### src/rtl/bpf_forwarder.sv
`timescale 1ns/1ps
// Forwarder-side reader of the BPF packet memory: reads an accepted packet in
// 64-bit beats, streams it on AXI-Stream with backpressure, then releases the buffer.
module bpf_forwarder #(
   parameter int PACKET_ADDR_WIDTH = 10,
   parameter int LEN_WIDTH         = PACKET_ADDR_WIDTH + 3
) (
   input  logic                         clk,
   input  logic                         rst,
   input  logic                         ready_for_forwarder,
   input  logic [LEN_WIDTH-1:0]         fwd_byte_len,
   output logic [PACKET_ADDR_WIDTH-1:0] forwarder_rd_addr,
   output logic                         forwarder_rd_en,
   input  logic [63:0]                  forwarder_rd_data,
   output logic                         forwarder_done,
   output logic [63:0]                  m_axis_tdata,
   output logic [7:0]                   m_axis_tkeep,
   output logic                         m_axis_tvalid,
   output logic                         m_axis_tlast,
   input  logic                         m_axis_tready
);

   localparam int BEAT_WIDTH = PACKET_ADDR_WIDTH + 1;
   localparam logic [LEN_WIDTH-1:0] MAX_LEN = LEN_WIDTH'(1) << (PACKET_ADDR_WIDTH + 2);

   localparam logic [1:0] ST_IDLE     = 2'd0;
   localparam logic [1:0] ST_STREAM   = 2'd1;
   localparam logic [1:0] ST_DONE     = 2'd2;
   localparam logic [1:0] ST_COOLDOWN = 2'd3;

   logic [1:0]                   state_q, state_d;
   logic [LEN_WIDTH-1:0]         len_q, len_d;
   logic [BEAT_WIDTH-1:0]        beats_q, beats_d;
   logic [BEAT_WIDTH-1:0]        issued_q, issued_d;
   logic [BEAT_WIDTH-1:0]        popped_q, popped_d;
   logic [PACKET_ADDR_WIDTH-1:0] addr_q, addr_d;
   logic                         inflight_q, inflight_d;
   logic [63:0]                  fifo_q [3];
   logic [63:0]                  fifo_d [3];
   logic [1:0]                   wr_ptr_q, wr_ptr_d;
   logic [1:0]                   rd_ptr_q, rd_ptr_d;
   logic [1:0]                   count_q, count_d;

   logic [LEN_WIDTH-1:0]  len_clamped;
   logic [BEAT_WIDTH-1:0] beats_calc;
   logic [7:0]            last_keep;
   logic                  is_last;
   logic                  push;
   logic                  pop;
   logic                  can_issue;

   assign len_clamped = (fwd_byte_len > MAX_LEN) ? MAX_LEN : fwd_byte_len;
   assign beats_calc  = BEAT_WIDTH'(len_clamped[LEN_WIDTH-1:3]) + BEAT_WIDTH'(|len_clamped[2:0]);
   assign last_keep   = (len_q[2:0] == 3'd0) ? 8'hFF : ~(8'hFF << len_q[2:0]);

   // The FIFO head is the beat with index popped_q, so last-beat framing comes from that count.
   assign m_axis_tvalid = (count_q != 2'd0);
   assign is_last       = (popped_q == beats_q - BEAT_WIDTH'(1));
   assign pop           = m_axis_tvalid & m_axis_tready;
   assign push          = inflight_q;
   assign m_axis_tdata  = m_axis_tvalid ? fifo_q[rd_ptr_q] : 64'd0;
   assign m_axis_tkeep  = m_axis_tvalid ? (is_last ? last_keep : 8'hFF) : 8'h00;
   assign m_axis_tlast  = m_axis_tvalid & is_last;

   // Reads in flight are counted against the FIFO so returning data always has a slot.
   assign can_issue = (state_q == ST_STREAM) && (issued_q < beats_q) &&
                      (({1'b0, count_q} + {2'b00, inflight_q}) < 3'd3);

   assign forwarder_rd_en   = can_issue;
   assign forwarder_rd_addr = addr_q;
   assign forwarder_done    = (state_q == ST_DONE);

   always_comb begin
      state_d    = state_q;
      len_d      = len_q;
      beats_d    = beats_q;
      issued_d   = issued_q;
      popped_d   = popped_q;
      addr_d     = addr_q;
      inflight_d = can_issue;
      fifo_d     = fifo_q;
      wr_ptr_d   = wr_ptr_q;
      rd_ptr_d   = rd_ptr_q;
      count_d    = count_q;

      case (state_q)
         ST_IDLE: begin
            if (ready_for_forwarder) begin
               len_d    = len_clamped;
               beats_d  = beats_calc;
               issued_d = '0;
               popped_d = '0;
               addr_d   = '0;
               state_d  = (len_clamped == '0) ? ST_DONE : ST_STREAM;
            end
         end
         ST_STREAM: begin
            if (can_issue) begin
               addr_d   = addr_q + PACKET_ADDR_WIDTH'(2);
               issued_d = issued_q + BEAT_WIDTH'(1);
            end
            if (pop) begin
               popped_d = popped_q + BEAT_WIDTH'(1);
               if (is_last) begin
                  state_d = ST_DONE;
               end
            end
         end
         ST_DONE: begin
            state_d = ST_COOLDOWN;
         end
         default: begin
            state_d = ST_IDLE;
         end
      endcase

      if (push) begin
         fifo_d[wr_ptr_q] = forwarder_rd_data;
         wr_ptr_d = (wr_ptr_q == 2'd2) ? 2'd0 : wr_ptr_q + 2'd1;
      end
      if (pop) begin
         rd_ptr_d = (rd_ptr_q == 2'd2) ? 2'd0 : rd_ptr_q + 2'd1;
      end
      case ({push, pop})
         2'b10:   count_d = count_q + 2'd1;
         2'b01:   count_d = count_q - 2'd1;
         default: count_d = count_q;
      endcase
   end

   always_ff @(posedge clk or negedge rst) begin
      if (!rst) begin
         state_q    <= ST_IDLE;
         len_q      <= '0;
         beats_q    <= '0;
         issued_q   <= '0;
         popped_q   <= '0;
         addr_q     <= '0;
         inflight_q <= 1'b0;
         for (int i = 0; i < 3; i++) begin
            fifo_q[i] <= 64'd0;
         end
         wr_ptr_q   <= 2'd0;
         rd_ptr_q   <= 2'd0;
         count_q    <= 2'd0;
      end else begin
         state_q    <= state_d;
         len_q      <= len_d;
         beats_q    <= beats_d;
         issued_q   <= issued_d;
         popped_q   <= popped_d;
         addr_q     <= addr_d;
         inflight_q <= inflight_d;
         for (int i = 0; i < 3; i++) begin
            fifo_q[i] <= fifo_d[i];
         end
         wr_ptr_q   <= wr_ptr_d;
         rd_ptr_q   <= rd_ptr_d;
         count_q    <= count_d;
      end
   end

endmodule

### config.mk
export PLATFORM = asap7
export DESIGN_NAME = bpf_forwarder
export DESIGN_NICKNAME = d
export VERILOG_FILES = /design/src/rtl/bpf_forwarder.sv
export SDC_FILE = /design/constraint.sdc
export NUM_CORES = 1
export LEC_CHECK = 0
export BUFFER_PORTS_ARGS = -buffer_cell BUFx3_ASAP7_75t_R
export CAP_MARGIN = 0
export CORE_MARGIN = 2
export CORE_UTILIZATION = 32
export CORNER = BC
export DETAILED_ROUTE_END_ITERATION = 10
export GPL_ROUTABILITY_DRIVEN = 0
export PLACE_DENSITY = 0.57
export SLEW_MARGIN = 5
export SYNTH_ARGS = -nofsm -noshare
export SYNTH_HDL_FRONTEND = slang
export SYNTH_SLANG_ARGS = --single-unit
### constraint.sdc
# times in ps, capacitances in fF
create_clock -name clk -period 278 [get_ports clk]
set_input_delay 55.6 -clock clk [delete_from_list [all_inputs] [get_ports clk]]
set_output_delay 55.6 -clock clk [all_outputs]
set_load 10 [all_outputs]
==> results of run 1 <==
-- synthesized netlist by cell type, types with 3 or more instances --
| cell | number |
|---|---|
| XOR2x2 | 7 |
| BUFx6f | 5 |
| INVx1 | 109 |
| NAND2x1 | 80 |
| OA31x2 | 5 |
| AOI211x1 | 8 |
| AO221x1 | 4 |
| XNOR2x2 | 16 |
| OA21x2 | 98 |
| OAI21x1 | 17 |
| AND3x1 | 29 |
| OR3x1 | 24 |
| NOR2x1 | 267 |
| AO21x1 | 217 |
| OR5x1 | 4 |
| XNOR2x1 | 3 |
| OR2x2 | 17 |
| AND5x1 | 5 |
| AND2x2 | 11 |
| OR4x1 | 15 |
| OAI22x1 | 3 |
| AOI21x1 | 7 |
| DFFASRHQNx1 | 245 |
| AND4x1 | 13 |
| BUFx3 | 3 |
| BUFx2 | 94 |
| OA211x2 | 73 |
-- power by group --
group          switching (W)  total [W]  internal [W]
sequential          0.000550    0.00269       0.00214
combinational        0.00335    0.00644       0.00309
clock               0.000520    0.00110      0.000585
total                0.00442     0.0102       0.00581
-- metal layers --
metal	vias up	global-route usage [%]	routed length (microns)
M1	5415	-	-
M2	8258	16.7	1930
M3	716	15.0	2550
M4	127	1.73	438
M5	0	1.32	137
M6	0	0	0
M7	-	0	0
-- registers in the layout (all words and copies together), names as in the netlist --
signal and count:
len_q 3, rd_ptr_q 2, beats_q 10, wr_ptr_q 2
issued_q 11, state_q 2, inflight_q 1, forwarder_rd_addr 9
fifo_q 192, count_q 2, popped_q 11
-- logic make-up after synthesis --
logic type | share of synthesized area (%)
buffers and inverters | 6.49
AO/OA/AOI/OAI | 22.8
flip-flops | 46.9
other | 0.0442
XOR/XNOR | 2.13
AND/OR/NAND/NOR | 21.7
-- metrics by stage --
| stage | power (W) | TNS, ps | util, % | hold WS [ps] | setup slack, ps |
|---|---|---|---|---|---|
| global placement | 0.00829 | -87.5 | 37.7 | 39.9 | -13.6 |
| finish | 0.0102 | -1523 | 41.6 | 3.30 | -78.8 |
| global route | 0.0106 | -2158 | 41.6 | 0.00284 | -88.2 |
| floorplan | 0.00718 | -24.0 | - | 38.7 | -10.5 |
| CTS | 0.0102 | -1717 | 41.3 | 0.0132 | -85.9 |
| detailed placement | 0.00832 | -85.0 | 37.7 | 40.7 | -13.2 |
-- final cells by class --
cell class | count | area, sq um
fillers | 2924 | 355
multi-input cells | 941 | 94.6
flip-flops and latches | 245 | 92.9
repair buffers | 328 | 38.4
tie cells | 246 | 10.8
clock buffers | 21 | 5.63
well taps | 182 | 5.31
inverters | 111 | 4.93
clock inverters | 6 | 1.08
-- worst max-delay path, cell delays in order (launching register included) --
cell         delay, ps
DFFASRHQNx1         51
AND5x2              34
AND4x1              25
XNOR2x2             27
OR4x1               23
OR4x1               33
OA21x2              24
BUFx6f              16
-- final timing paths --
kind / end / slack [ps]
min reg2reg: popped_q[8]$_DFFE_PN0P_ / 41
max: m_axis_tkeep[4] / -79
min in group asynchronous: fifo_q[37]$_DFFE_PN0P_ / 7
max in group asynchronous: fifo_q[88]$_DFFE_PN0P_ / 184
min: fifo_q[6]$_DFFE_PN0P_ / 3
max reg2reg: issued_q[3]$_DFFE_PN0P_ / 21
-- timing repair --
| item | CTS | global route |
|---|---|---|
| endpoints found under the hold margin | 87 | 21 |
| setup endpoints to repair | 73 | 73 |
| hold buffers | 29 | 11 |
| setup buffers | 17 | 4 |
| gates cloned | 18 | 1 |
| resized for setup | 250 | 21 |
| pin swaps | 34 | 26 |
==> impl_metrics.py, run 1 <==
metrics = {
    "route": {
        "ant_nets": 0,
        "num_vias": 14516,
        "routed_wl_microns": 5060,
        "drtPass1Iterations": 4,
        "viasPerCell": 6.98,
        "drtIter0Drc": 397,
        "avgRoutedWirePerCell_microns": 2.43,
        "route.detailed.drc": 0,
    },
    "critical_path": {
        "critPathLaunchType": "flip-flop",
        "critPathArrivalTime_ps": 301,
        "crit_start": "beats_q[1]$_DFFE_PN0P_",
        "crit_type": "flip-flop to primary output",
        "critPathMaxFanout": 4,
        "cp-end-kind": "primary output",
        "r2r_cells": 8,
        "required_ps": 222,
        "rr_startpoint": "beats_q[9]$_DFFE_PN0P_",
    },
    "die": {
        "initial_utilization_pct": 32.5,
        "core_area_sq_um": 609,
        "ios": 167,
        "dieArea_sq_um": 834,
        "dieHeight_microns": 28.9,
        "die_w_microns": 28.9,
        "rows": 91,
    },
    "layout": {
        "antenna_cells": 0,
        "final_cells": 2080,
        "mostFrequentLayoutCells": "245 x DFFASRHQNx1, 245 x TIEHIx1, 238 x NOR2x1",
        "fin_area_sq_um": 254,
        "drive_gt1_share_pct": 33.2,
        "area_growth_pct": 28.1,
        "layout.nets": 1970,
    },
    "yosys": {
        "synth_top_area_cell": "DFFASRHQNx1",
        "syn_area_sq_um": 198,
        "synth_cells": 1402,
        "async_flop_share_pct": 100,
        "ys_types": 46,
        "synth.top_cell.area_share_pct": 46.9,
        "syn_avg_cell_area_sq_um": 0.141,
        "synthFlopType": "DFFASRHQNx1",
        "ys_seq_area_share_pct": 46.9,
        "synth.area.top_cells": "DFFASRHQNx1 47%, NOR2x1 12%, AO21x1 9.6%",
        "synth_warnings": 1,
        "ys_seq_elements": 245,
    },
    "grt": {
        "grt_first_pass_wirelength_microns": 7730,
        "grtUsageTotal_pct": 7.15,
        "grt_max_degree": 59,
        "grt_overflow": 0,
        "first_global_vias": 13465,
    },
    "power_and_ir_drop": {
        "p_per_area_nw_per_um2": 40300,
        "peakVddDrop_mv": 9.49,
        "p_leak_nw": 135,
    },
    "place": {
        "dp.cells": 1976,
        "dpl_cell_area_sq_um": 230,
        "dpl.hpwl_microns": 3310,
        "io_buffers": 165,
    },
    "run_status": {
        "violations": "setup timing",
        "outcome": "finished, violations left",
    },
    "timing": {
        "worst_slack_ps": -78.8,
        "fin_skew_ps": 8.63,
        "period_share_pct": 128,
        "slew_violations": 0,
        "rsz0062_at_grt": "yes",
        "period_needed_ps": 357,
        "hold_viol": 0,
        "fmax_mhz": 2800,
        "tightest_slew_ps": 120,
        "setup_viol": 72,
        "relSlewSlack_pct": 62.6,
    },
    "clocking": {
        "clock_sinks": 245,
        "root_buffer": "BUFx8",
        "clock_latency_ps": 69,
        "clk_pin_slew_ps": 14,
        "cts_tree": "built",
        "cts-htree-levels": 1,
        "cts_buffers": 16,
        "clockBufferDepth": 3,
    },
    "run": {
        "cap_violations": 0,
    },
    "min_path": {
        "min-delay-start": "forwarder_rd_data[6]",
        "min_path_cells": 2,
        "min_path_type": "input pin to flip-flop",
    },
}
Power figures use the tool's default switching activity.
==> run 2: changes to the inputs <==
--- a/config.mk
+++ b/config.mk
@@ -5,6 +5,7 @@
 export SDC_FILE = /design/constraint.sdc
 export NUM_CORES = 1
 export LEC_CHECK = 0
+export ABC_AREA = 1
 export BUFFER_PORTS_ARGS = -buffer_cell BUFx3_ASAP7_75t_R
 export CAP_MARGIN = 0
 export CORE_MARGIN = 2
@@ -13,6 +14,7 @@
 export DETAILED_ROUTE_END_ITERATION = 10
 export GPL_ROUTABILITY_DRIVEN = 0
 export PLACE_DENSITY = 0.57
+export SKIP_LAST_GASP = 1
 export SLEW_MARGIN = 5
 export SYNTH_ARGS = -nofsm -noshare
 export SYNTH_HDL_FRONTEND = slang
==> impl_metrics.py, run 2 <==
metrics = {
    "yosys": {
        "synth_top_area_cell": "DFFASRHQNx1",
        "syn_avg_cell_area_sq_um": 0.133,
        "ys_types": 40,
        "synth.top_cell.area_share_pct": 46.2,
        "yosysMostFrequentCell": "INVx1",
        "yosys-top-cells-count": "260 x INVx1, 245 x DFFASRHQNx1, 215 x AO21x1",
        "synthFlopType": "DFFASRHQNx1",
        "syn_area_sq_um": 201,
        "synth_warnings": 1,
        "async_flop_share_pct": 100,
        "ys_seq_area_share_pct": 46.2,
        "synth.area.top_cells": "DFFASRHQNx1 46%, AO21x1 9.4%, AND3x1 6.4%",
        "synth_cells": 1506,
        "ys_seq_elements": 245,
    },
    "layout": {
        "largest_register_ffs": 192,
        "fin_area_sq_um": 253,
        "area_growth_pct": 26.0,
        "largest_registers": "fifo_q x192, issued_q x11, popped_q x11",
        "final_cells": 2177,
        "multi_input_area_sq_um": 90.3,
        "antenna_cells": 0,
        "fillers": 3045,
        "final_common_cell": "INVx1",
        "drive_gt1_share_pct": 30.8,
        "top_register": "fifo_q",
        "register_area_sq_um": 92.9,
        "layout.nets": 2065,
        "mostFrequentLayoutCells": "253 x INVx1, 245 x DFFASRHQNx1, 245 x TIEHIx1",
    },
    "critical_path": {
        "cp-end-kind": "primary output",
        "critPathLaunchType": "flip-flop",
        "rrSetupSlack_ps": 27,
        "rr_startpoint": "beats_q[0]$_DFFE_PN0P_",
        "crit_type": "flip-flop to primary output",
        "rr_endpoint": "state_q[1]$_DFFE_PN0P_",
        "r2r_cells": 13,
        "crit_start": "beats_q[0]$_DFFE_PN0P_",
        "critPathArrivalTime_ps": 297,
        "required_ps": 222,
        "crit_end": "m_axis_tkeep[4]",
        "critPathMaxFanout": 5,
    },
    "route": {
        "avgRoutedWirePerCell_microns": 2.40,
        "wl_m4_microns": 523,
        "viasPerCell": 6.94,
        "wl_m2_microns": 2020,
        "routed_wl_microns": 5230,
        "drtPass1Iterations": 4,
        "m3_length_microns": 2520,
        "ant_nets": 0,
        "num_vias": 15103,
        "drtIter0Drc": 278,
        "route.detailed.drc": 0,
    },
    "timing": {
        "period_needed_ps": 353,
        "fin_hold_ws_ps": -1.61,
        "hold_viol": 3,
        "tightest_slew_ps": 194,
        "fmax_mhz": 2840,
        "period_share_pct": 127,
        "rsz0062_at_grt": "yes",
        "setup_viol": 73,
        "relSlewSlack_pct": 39.3,
        "slew_violations": 0,
        "fin_skew_ps": 5.21,
        "worst_slack_ps": -74.6,
    },
    "run_status": {
        "outcome": "finished, violations left",
        "violations": "hold timing, setup timing",
    },
    "power_and_ir_drop": {
        "peakVddDrop_mv": 4.82,
        "p_leak_nw": 154,
        "p_per_area_nw_per_um2": 13000,
    },
    "die": {
        "rows": 92,
        "die_w_microns": 29.1,
        "ios": 167,
        "core_area_sq_um": 621,
        "initial_utilization_pct": 32.4,
        "dieArea_sq_um": 845,
        "dieHeight_microns": 29.1,
    },
    "clocking": {
        "clock_sinks": 245,
        "cts_tree": "built",
        "clk_pin_slew_ps": 13,
        "clock_latency_ps": 65,
        "root_buffer": "BUFx8",
        "cts_buffers": 16,
        "clockBufferDepth": 3,
        "cts-htree-levels": 1,
    },
    "grt": {
        "grt_overflow": 0,
        "grt_first_pass_wirelength_microns": 7840,
        "grtUsageTotal_pct": 7.27,
        "first_global_vias": 13606,
        "grt_max_degree": 66,
    },
    "place": {
        "dp.cells": 2074,
        "io_buffers": 165,
        "dpl_cell_area_sq_um": 231,
        "dpl.hpwl_microns": 3390,
    },
    "min_path": {
        "min_path_type": "input pin to async pin",
    },
    "run": {
        "cap_violations": 0,
    },
}
-- run 2: cell type report --
class,instances,area share (%)
Tap cell,184,2.12
Clock buffer,25,2.46
Clock inverter,2,0.115
Multi-Input combinational cell,898,35.6
Inverter,263,4.60
Sequential cell,245,36.7
Tie cell,246,4.25
Timing Repair Buffer,314,14.2
-- run 2: where the power goes --
| part | leakage, nW | total (W) | switching (W) | internal, W |
|---|---|---|---|---|
| sequential | 25.0 | 0.000834 | 0.0000242 | 0.000809 |
| combinational | 122 | 0.00134 | 0.000719 | 0.000626 |
| clock | 6.33 | 0.00112 | 0.000498 | 0.000626 |
| total | 154 | 0.00330 | 0.00124 | 0.00206 |
-- run 2: worst max-delay path, cell delays in order, from the launching register on --
cell and delay, ps:
DFFASRHQNx1 49, NAND2x2 18, NOR2x2 16, BUFx3 17
XOR2x2 23, XOR2x2 21, NAND2x1 11, NOR2x1 12
NAND2x2 17, NOR2x2 15, OAI22x1 12, BUFx6f 19
-- run 2: logic make-up (layout without fill, tap and decap cells) --
family	Yosys count	after routing	share of synthesized area, %
AO/OA/AOI/OAI	422	422	21.5
flip-flops	245	245	46.2
AND/OR/NAND/NOR	449	451	20.6
buffers and inverters	363	604	9.60
XOR/XNOR	25	25	2.00
other	2	246	0.0435
-- run 2: per-stage QoR --
stage               worst slack (ps)  total power (W)  TNS [ps]  util (%)
floorplan                      -16.1          0.00142      -109         -
global placement               -9.37          0.00168     -63.6      37.2
detailed placement             -12.2          0.00168     -80.9      37.2
CTS                            -78.0          0.00325     -2422      40.4
global route                   -89.9          0.00341     -3058      40.8
finish                         -74.6          0.00330     -2372      40.8
-- run 2: how the worst min path moves through the flow --
stage / to / depth (start not counted) / from / slack [ps]
after CTS: fifo_q[45]$_DFFE_PN0P_ / 2 / forwarder_rd_data[45] / 0.2
after detailed placement: issued_q[10]$_DFFE_PN0P_ / 1 / issued_q[10]$_DFFE_PN0P_ / 43
final: fifo_q[83]$_DFFE_PN0P_ / 1 / rst / -2
after floorplan: beats_q[0]$_DFFE_PN0P_ / 0 / rst / 39
after global routing: fifo_q[83]$_DFFE_PN0P_ / 1 / rst / -3
after global placement: issued_q[10]$_DFFE_PN0P_ / 1 / issued_q[10]$_DFFE_PN0P_ / 42
-- run 2: layer usage --
metal | global-route usage, % | up-vias | part of all wire [%]
M7 | 0 | - | 0
M6 | 0 | 0 | 0
M5 | 1.26 | 0 | 3.1
M4 | 1.87 | 120 | 10
M3 | 14.9 | 872 | 48
M2 | 17.2 | 8548 | 39
M1 | - | 5563 | -
-- run 2: repair_timing --
action                                  in CTS  in global routing
endpoints found under the setup margin      73                 75
gates resized for setup                    267                 29
hold buffers                                13                  6
gates cloned                                17                  1
pin swaps                                   68                 61
endpoints found under the hold margin       13                  6
setup buffers                               31                 12
==> run 3: changes to the inputs <==
--- a/config.mk
+++ b/config.mk
@@ -6,14 +6,15 @@
 export NUM_CORES = 1
 export LEC_CHECK = 0
 export ABC_AREA = 1
-export BUFFER_PORTS_ARGS = -buffer_cell BUFx3_ASAP7_75t_R
 export CAP_MARGIN = 0
 export CORE_MARGIN = 2
 export CORE_UTILIZATION = 32
 export CORNER = BC
 export DETAILED_ROUTE_END_ITERATION = 10
+export DONT_BUFFER_PORTS = 1
 export GPL_ROUTABILITY_DRIVEN = 0
-export PLACE_DENSITY = 0.57
+export HOLD_SLACK_MARGIN = 15.0
+export PLACE_DENSITY = 0.55
 export SKIP_LAST_GASP = 1
 export SLEW_MARGIN = 5
 export SYNTH_ARGS = -nofsm -noshare
==> impl_metrics.py, run 3 (synthesis results as in run 2) <==
metrics = {
    "run_status": {
        "outcome": "finished, violations left",
        "violations": "setup timing",
    },
    "timing": {
        "fmax_mhz": 2840,
        "setup_viol": 73,
        "period_share_pct": 127,
        "rsz0062_at_grt": "yes",
        "relSlewSlack_pct": 16.3,
        "slew_violations": 0,
        "hold_viol": 0,
        "period_needed_ps": 352,
        "tightest_slew_ps": 268,
        "fin_skew_ps": 6.52,
        "worst_slack_ps": -74.0,
    },
    "layout": {
        "final_common_cell": "INVx1",
        "mostFrequentLayoutCells": "251 x INVx1, 245 x DFFASRHQNx1, 245 x TIEHIx1",
        "antenna_cells": 0,
        "top_register": "fifo_q",
        "utilization_pct": 40.8,
        "layout.nets": 2099,
        "largest_register_ffs": 192,
        "largest_registers": "fifo_q x192, issued_q x11, popped_q x11",
        "drive_gt1_share_pct": 32.2,
        "area_growth_pct": 26.0,
    },
    "route": {
        "viasPerCell": 6.92,
        "routed_wl_microns": 5240,
        "drtIter0Drc": 330,
        "route.detailed.drc": 0,
        "ant_nets": 0,
        "num_vias": 15294,
        "avgRoutedWirePerCell_microns": 2.37,
        "drtPass1Iterations": 5,
    },
    "clocking": {
        "root_buffer": "BUFx8",
        "clock_latency_ps": 67,
        "clk_pin_slew_ps": 14,
        "cts-htree-levels": 1,
        "clock_sinks": 245,
        "cts_tree": "built",
        "clockBufferDepth": 3,
        "cts_buffers": 16,
    },
    "critical_path": {
        "rr_startpoint": "beats_q[8]$_DFFE_PN0P_",
        "critPathLaunchType": "flip-flop",
        "required_ps": 222,
        "crit_start": "beats_q[0]$_DFFE_PN0P_",
        "critPathArrivalTime_ps": 296,
        "cp-end-kind": "primary output",
        "critPathMaxFanout": 4,
        "crit_type": "flip-flop to primary output",
    },
    "min_path": {
        "min_path_type": "input pin to flip-flop",
        "min-delay-start": "forwarder_rd_data[31]",
    },
    "power_and_ir_drop": {
        "pwr-share-seq_pct": 25.8,
        "peakVddDrop_mv": 5.24,
        "p_per_area_nw_per_um2": 12800,
        "p_leak_nw": 149,
        "combPwrFrac_pct": 40.5,
        "power.total_w": 0.00323,
        "pwr-share-clk_pct": 33.7,
        "sw_frac_of_total_pct": 39.5,
        "p_switching_w": 0.00128,
        "p_int_w": 0.00195,
    },
    "die": {
        "die_w_microns": 29.1,
        "initial_utilization_pct": 32.4,
        "core_area_sq_um": 621,
        "dieHeight_microns": 29.1,
        "dieArea_sq_um": 845,
        "rows": 92,
        "ios": 167,
    },
    "place": {
        "dpl.hpwl_microns": 3200,
        "io_buffers": 0,
    },
    "run": {
        "cap_violations": 0,
    },
    "grt": {
        "grt_max_degree": 172,
        "grt_first_pass_wirelength_microns": 7920,
        "grtUsageTotal_pct": 7.35,
        "grt_overflow": 0,
        "first_global_vias": 14043,
    },
}
run 3: changes by cell type in the layout (fill, tap and decap cells not counted), moves of 2 or more:
cell	before	now
AND2x2	80	16
AND2x4	2	66
AO21x1	215	211
AO21x2	1	5
BUFx12f	15	8
BUFx16f	14	16
BUFx2	23	218
BUFx3	174	66
BUFx4f	1	3
BUFx6f	103	49
INVx1	253	251
INVx3	2	4
INVx4	0	3
run 3: timing repair:
| action | CTS | global route |
|---|---|---|
| pin swaps | 68 | 38 |
| endpoints found under the setup margin | 73 | 73 |
| cloned | 18 | 1 |
| setup buffers | 29 | 5 |
| hold buffers | 215 | 3 |
| endpoints found under the hold margin | 376 | 9 |
run 3: path summary, 6_finish.rpt:
check	slack (ps)	cells past startpoint	to
worst max-delay path	-74	12	m_axis_tkeep[5]
worst min-delay path	19	3	fifo_q[159]$_DFFE_PN0P_
worst max register to register	36	11	forwarder_rd_addr[6]$_DFFE_PN0P_
worst min register to register	43	1	issued_q[10]$_DFFE_PN0P_
max in group asynchronous	103	6	issued_q[2]$_DFFE_PN0P_
min in group asynchronous	21	1	fifo_q[175]$_DFFE_PN0P_
run 3: worst max-delay path, cell delays in order (launching register included):
cell and delay [ps]:
DFFASRHQNx1 49, NAND2x2 18, NOR2x2 15, BUFx3 18
NAND2x1 8, XOR2x2 27, NOR2x1 11, OAI21x1 7
NOR2x1 12, NAND2x2 16, NOR2x2 15, OAI22x1 12
BUFx6f 19
run 3: power by group through the flow:
stage	Clock (W)	Combinational [W]	Sequential [W]
floorplan	0	0.000573	0.000847
global placement	0	0.000750	0.000857
detailed placement	0	0.000756	0.000857
CTS	0.00110	0.00133	0.000833
global route	0.00114	0.00136	0.000834
finish	0.00109	0.00131	0.000833
run 3: area by class of cell:
class	count	area [sq um]
clock buffer	20	5.50
clock inverter	7	0.831
fill	3031	368
inverter	263	11.7
multi-input combinational	898	94.0
sequential	245	92.9
tap	184	5.37
tie	246	10.8
timing repair buffer	348	32.3
run 3: per-stage QoR:
step	hold slack, ps	setup WS [ps]	cells	TNS, ps	instance area, sq um
after floorplan	38.7	-16.1	1750	-109	212
after global placement	42.3	-4.93	1919	-30.5	218
after detailed placement	42.2	-6.96	1919	-38.1	218
after CTS	15.3	-79.4	2207	-2206	253
after global routing	15.3	-86.0	2211	-2562	253
final	18.7	-74.0	2211	-1977	253
run 3: layer usage:
layer | track usage, % | wire (microns) | share of wire (%) | vias up
M1 | - | - | - | 5632
M6 | 0 | 0 | 0 | 0
M5 | 1.25 | 141 | 2.7 | 0
M4 | 1.78 | 503 | 9.6 | 110
M7 | 0 | 0 | 0 | -
M3 | 15.4 | 2590 | 49 | 837
M2 | 17.2 | 2000 | 38 | 8715
